### src/rtl/alu_pkg.sv
// Shared ALU definitions: default datapath width, result-stage state
// encoding and the {zero, neg, carry, ovf} flag bundle layout used by the
// result stage, writeback and branch units.
package alu_pkg;

   localparam int unsigned ALU_N = 32;

   // Result-stage occupancy; 2'b11 is illegal and recovers to ST_EMPTY.
   typedef enum logic [1:0] {
      ST_EMPTY = 2'b00,
      ST_ONE   = 2'b01,
      ST_TWO   = 2'b10
   } stage_state_e;

   // Flag bundle bit positions, constant-indexed.
   localparam int unsigned FLAG_W     = 4;
   localparam int unsigned FLAG_ZERO  = 3;
   localparam int unsigned FLAG_NEG   = 2;
   localparam int unsigned FLAG_CARRY = 1;
   localparam int unsigned FLAG_OVF   = 0;

   typedef logic [FLAG_W-1:0] alu_flags_t;

   // Assemble a flag bundle in the shared layout.
   function automatic alu_flags_t pack_flags(input logic zero,
                                             input logic neg,
                                             input logic carry,
                                             input logic ovf);
      alu_flags_t f;
      f             = '0;
      f[FLAG_ZERO]  = zero;
      f[FLAG_NEG]   = neg;
      f[FLAG_CARRY] = carry;
      f[FLAG_OVF]   = ovf;
      return f;
   endfunction

endpackage

### src/rtl/alu_flag_gen.sv
// Combinational zero/negative flag generator for an N-bit result.
// Ports:
//   result  - N-bit value to inspect
//   zero_c  - 1 when result is all zeros
//   neg_c   - result MSB (two's-complement sign)
module alu_flag_gen #(
   parameter int unsigned N = 32
) (
   input  logic [N-1:0] result,
   output logic         zero_c,
   output logic         neg_c
);

   assign zero_c = ~|result;
   assign neg_c  = result[N-1];

endmodule

### src/rtl/alu_result_stage.sv
// Registered ALU output stage with a 2-entry skid buffer. Captures the ALU
// result with zero/neg flags and forwarded carry/ovf, and hands it to the
// writeback consumer over valid/ready. in_ready depends only on registered
// state, never combinationally on out_ready.
// Ports:
//   clk, rst_n                   - clock, async active-low reset
//   in_valid/in_ready            - ALU-side handshake
//   in_result, in_carry, in_ovf  - ALU result and adder flags
//   out_valid/out_ready          - consumer-side handshake
//   out_result, out_zero, out_neg, out_carry, out_ovf - registered result
//   xfer_count                   - completed output transfers (wraps)
module alu_result_stage
   import alu_pkg::*;
#(
   parameter int unsigned N     = ALU_N,
   parameter int unsigned CNT_W = 16
) (
   input  logic             clk,
   input  logic             rst_n,
   input  logic             in_valid,
   output logic             in_ready,
   input  logic [N-1:0]     in_result,
   input  logic             in_carry,
   input  logic             in_ovf,
   output logic             out_valid,
   input  logic             out_ready,
   output logic [N-1:0]     out_result,
   output logic             out_zero,
   output logic             out_neg,
   output logic             out_carry,
   output logic             out_ovf,
   output logic [CNT_W-1:0] xfer_count
);

   stage_state_e state_q;
   stage_state_e state_d;

   logic [N-1:0] m_result_q;
   alu_flags_t   m_flags_q;
   logic [N-1:0] s_result_q;
   alu_flags_t   s_flags_q;

   logic       in_zero_c;
   logic       in_neg_c;
   alu_flags_t in_flags_c;

   logic accept_c;
   logic xfer_c;
   logic load_m_in_c;
   logic load_m_skid_c;
   logic load_s_c;

   // Flags are generated at capture time so the output path is flop-only.
   alu_flag_gen #(
      .N(N)
   ) u_flag_gen (
      .result (in_result),
      .zero_c (in_zero_c),
      .neg_c  (in_neg_c)
   );

   assign in_flags_c = pack_flags(in_zero_c, in_neg_c, in_carry, in_ovf);

   assign accept_c = in_valid & in_ready;
   assign xfer_c   = out_valid & out_ready;

   // Next-state and load selects.
   always_comb begin
      state_d       = state_q;
      load_m_in_c   = 1'b0;
      load_m_skid_c = 1'b0;
      load_s_c      = 1'b0;
      case (state_q)
         ST_EMPTY: begin
            if (accept_c) begin
               load_m_in_c = 1'b1;
               state_d     = ST_ONE;
            end
         end
         ST_ONE: begin
            if (accept_c && !xfer_c) begin
               load_s_c = 1'b1;
               state_d  = ST_TWO;
            end else if (accept_c && xfer_c) begin
               load_m_in_c = 1'b1;
            end else if (xfer_c) begin
               state_d = ST_EMPTY;
            end
         end
         ST_TWO: begin
            // in_ready is low here, so only a drain can occur.
            if (xfer_c) begin
               load_m_skid_c = 1'b1;
               state_d       = ST_ONE;
            end
         end
         default: begin
            state_d = ST_EMPTY;
         end
      endcase
   end

   // State, handshake outputs, main/skid registers and transfer counter.
   always_ff @(posedge clk or negedge rst_n) begin
      if (!rst_n) begin
         state_q    <= ST_EMPTY;
         out_valid  <= 1'b0;
         in_ready   <= 1'b1;
         m_result_q <= '0;
         m_flags_q  <= '0;
         s_result_q <= '0;
         s_flags_q  <= '0;
         xfer_count <= '0;
      end else begin
         state_q   <= state_d;
         out_valid <= (state_d != ST_EMPTY);
         in_ready  <= (state_d != ST_TWO);
         if (load_m_in_c) begin
            m_result_q <= in_result;
            m_flags_q  <= in_flags_c;
         end else if (load_m_skid_c) begin
            m_result_q <= s_result_q;
            m_flags_q  <= s_flags_q;
         end
         if (load_s_c) begin
            s_result_q <= in_result;
            s_flags_q  <= in_flags_c;
         end
         if (xfer_c) begin
            xfer_count <= xfer_count + CNT_W'(1);
         end
      end
   end

   assign out_result = m_result_q;
   assign out_zero   = m_flags_q[FLAG_ZERO];
   assign out_neg    = m_flags_q[FLAG_NEG];
   assign out_carry  = m_flags_q[FLAG_CARRY];
   assign out_ovf    = m_flags_q[FLAG_OVF];

endmodule

### config.mk
export PLATFORM = ihp-sg13g2
export DESIGN_NAME = alu_result_stage
export DESIGN_NICKNAME = d
export VERILOG_FILES = /design/src/rtl/alu_pkg.sv /design/src/rtl/alu_flag_gen.sv /design/src/rtl/alu_result_stage.sv
export SDC_FILE = /design/constraint.sdc
export NUM_CORES = 1
export LEC_CHECK = 0
export CORE_MARGIN = 20
export CORE_UTILIZATION = 25
export DETAILED_ROUTE_END_ITERATION = 12
export DONT_BUFFER_PORTS = 1
export HOLD_SLACK_MARGIN = 0.05
export SLEW_MARGIN = 30
export SYNTH_ARGS = -nofsm -noshare
export SYNTH_HDL_FRONTEND = slang
export SYNTH_HIERARCHICAL = 1
export SYNTH_SLANG_ARGS = --single-unit
### constraint.sdc
create_clock -name clk -period 1.84 [get_ports clk]
set_input_delay 0.368 -clock clk [delete_from_list [all_inputs] [get_ports clk]]
set_output_delay 0.368 -clock clk [all_outputs]
set_load 0.02 [all_outputs]
==> summary.txt <==
Slowest stage delay, CP -> 0.27 ns
Initial Util -> 0.2553
Startpoint types -> flop
Fin Setup TNS -> 0 ns
Slowest-stage cell, CP -> dfrbpq_1
Failing checks -> max-fanout violations
Place WS -> 0.2510 ns
Clock share of power -> 0.241
Num tapcells -> 0
DR WL/cell -> 40.80 microns
Crit end category -> flop
Pin count of the biggest net entering global routing -> 93
Worst r2r src -> out_valid$_DFF_PN0_
Comb power frac -> 0.188
Placement Rows -> 47
Max-fanout violation count -> 1
Flop pwr share -> 0.571
Max-slew headroom -> 0.9023
Final nets -> 476
Pins Over Slew Limit -> 0
Total GRT Usage -> 0.05022
IO Port Bufs -> 0
Worst min path class -> primary input to asynchronous set/reset pin
Detailed Route WL -> 17950 microns
Syn_nets -> 446
Unique masters post-synth -> 24
TritonCTS buffer count -> 17
Commonest cells after routing, fill and taps aside -> dfrbpq_1, buf_1, inv_1
Drt pass-1 iters -> 4
Worst setup path start -> out_valid$_DFF_PN0_
Core ar. -> 32150 sq um
P_int -> 5.993 mW
Worst-Skew Late Latency -> 0.30 ns
CP Data Arrival Time -> 1.62 ns
Fillers -> 2115
TritonCTS clock tree -> done
YS warnings -> 4
Detail Route Antenna Nets -> 0
Initial antenna violation count -> 0
Period utilization -> 0.7866
F_max -> 690.9 MHz
H-tree Lvls -> 4
Crit-path cells -> and2_1 > nand2b_1 > buf_1 > buf_1 > a221oi_1 > or3_1
Cell mode on critical path -> buf_1
Unrepaired setup endpoints after global routing -> false
Share of layout cells above drive strength 1 -> 0.06136
Setup ws final -> 0.3926 ns
HPWL after DPL -> 14130 microns
ANT cells -> 0
Vias in the first global route -> 3308
Die X -> 221.2 microns
Worst IR Drop VDD -> 0.007552 V
Reg clk slew, reported paths -> 0.03 ns
GP Congestion -> 0.5270
Slew at the pin closest to its max-slew limit -> 0.2451 ns
Finish-stage setup viols -> 0
Outcome -> finished, violations left
Worst EP required -> 2.02 ns
CTS Hold Bufs -> 0
Switching Fraction -> 0.2506
DRC -> 0
WHS -> 0.1741 ns
DR vias -> 3082
Die Ht -> 221.2 microns
P_sw -> 2.005 mW
Root Buffer -> buf_8
Crit Path Max Fanout -> 8
Kind of critical path -> flop to flop
Post-Syn Area -> 8207 sq um
Count of final hold-check violations -> 0
IO Count -> 92
Worst path top cell family by delay -> simple AND/OR/NAND/NOR gates
Layout area overhead -> 9.618%
Seq/Total Area, Yosys -> 0.5492
Die area -> 48920 sq um
Clock Skews -> 0.003271 ns
Post_cts resized -> 0
Clk sinks -> 92
Initial DRC Count -> 150
Global route overflow -> 0
Number of setup buffers added after CTS -> 0
Power per Cell Area -> 889.3 nW/um^2
CP bufs+invs -> 2
Max cap viols -> 0
Mapped Cells -> 408
Avg Inst Size Synth -> 20.11 sq um
Register bit count reported by yosys -> 92
Clk buf depth -> 2
Commonest non-fill, non-tap cell in the layout -> dfrbpq_1
Final worst path period need -> 1.447 ns
Routed vias/inst -> 7.005
P_leak -> 1501 nW
First-pass GRT wire length -> 26320 microns
[routing by layer]
layer	part of all wire	wire (microns)	global-route usage	up-vias
Metal5	0.00056	10	0	-
Metal4	0.016	281	0.0005442	2
Metal2	0.50	9048	0.1185	1432
Metal1	-	-	-	1576
Metal3	0.48	8612	0.08525	72
[state kept, by name, indices dropped and copies added (netlist names)]
signal / cells
m_flags_q: 4
state_q: 2
in_ready: 1
out_valid: 1
s_result_q: 32
xfer_count: 16
s_flags_q: 4
out_result: 32
[final timing paths]
check                                              to  slack, ns  cells past startpoint
setup / recovery           out_result[20]$_DFFE_PN0P_       0.39                      6
hold / removal             s_result_q[20]$_DFFE_PN0P_       0.17                      0
setup reg to reg           out_result[20]$_DFFE_PN0P_       0.39                      6
hold reg to reg            s_result_q[19]$_DFFE_PN0P_       0.31                      1
max in group asynchronous   xfer_count[5]$_DFFE_PN0P_       1.57                      0
min in group clk           s_result_q[10]$_DFFE_PN0P_       0.20                      1
[cell usage after synthesis, drive strengths merged]
cell type	number	area, sq um
inv	39	212.3
and3	37	469.9
and2	38	344.7
dfrbpq	92	4507
nand2b	1	9.072
nor4	8	163.3
mux2	37	671.3
xor2	4	58.06
xnor2	12	174.2
o21ai	3	27.22
nor3	1	16.33
buf	35	317.5
nand4	6	65.32
a221oi	36	522.5
nor2b	4	39.92
nand2	7	50.80
nor2	5	36.29
a21oi	1	9.072
nand3	6	54.43
or3	36	457.2
[logic make-up after synthesis]
family                    share of synthesized area
muxes                                       0.08180
xor gates and xnor gates                    0.02830
DFF                                          0.5492
and+or+nand+nor                              0.2080
buffers and inverters                       0.06456
AOI/OAI and AO/OA                           0.06810
[stage by stage]
stage          area, sq um  std cells    util  power, mW
6_report              8996        440  0.2798      8.000
4_1_cts               8996        440  0.2798      8.074
5_1_grt               8996        440  0.2798      8.375
2_1_floorplan         8207        408       -      5.631
3_3_place_gp          8225        419  0.2558      6.059
3_5_place_dp          8225        419  0.2558      6.125
[area by class of cell]
type                            instances  area, sq um  area share
Timing Repair Buffer                   46        335.7     0.03731
Inverter                               39        212.3     0.02360
Clock buffer                           17        749.3     0.08330
Clock inverter                          4        21.77    0.002420
Multi-Input combinational cell        242         3170      0.3524
Sequential cell                        92         4507      0.5010
[power groups by stage]
stage               Clock [mW]  Sequential [mW]  Combinational, mW
floorplan                    0             4.39               1.24
global placement             0             4.63               1.43
detailed placement           0             4.63               1.49
CTS                       1.95             4.62               1.50
global route              2.03             4.68               1.67
finish                    1.93             4.57               1.50
No activity file was read; power rests on OpenSTA's default activity.
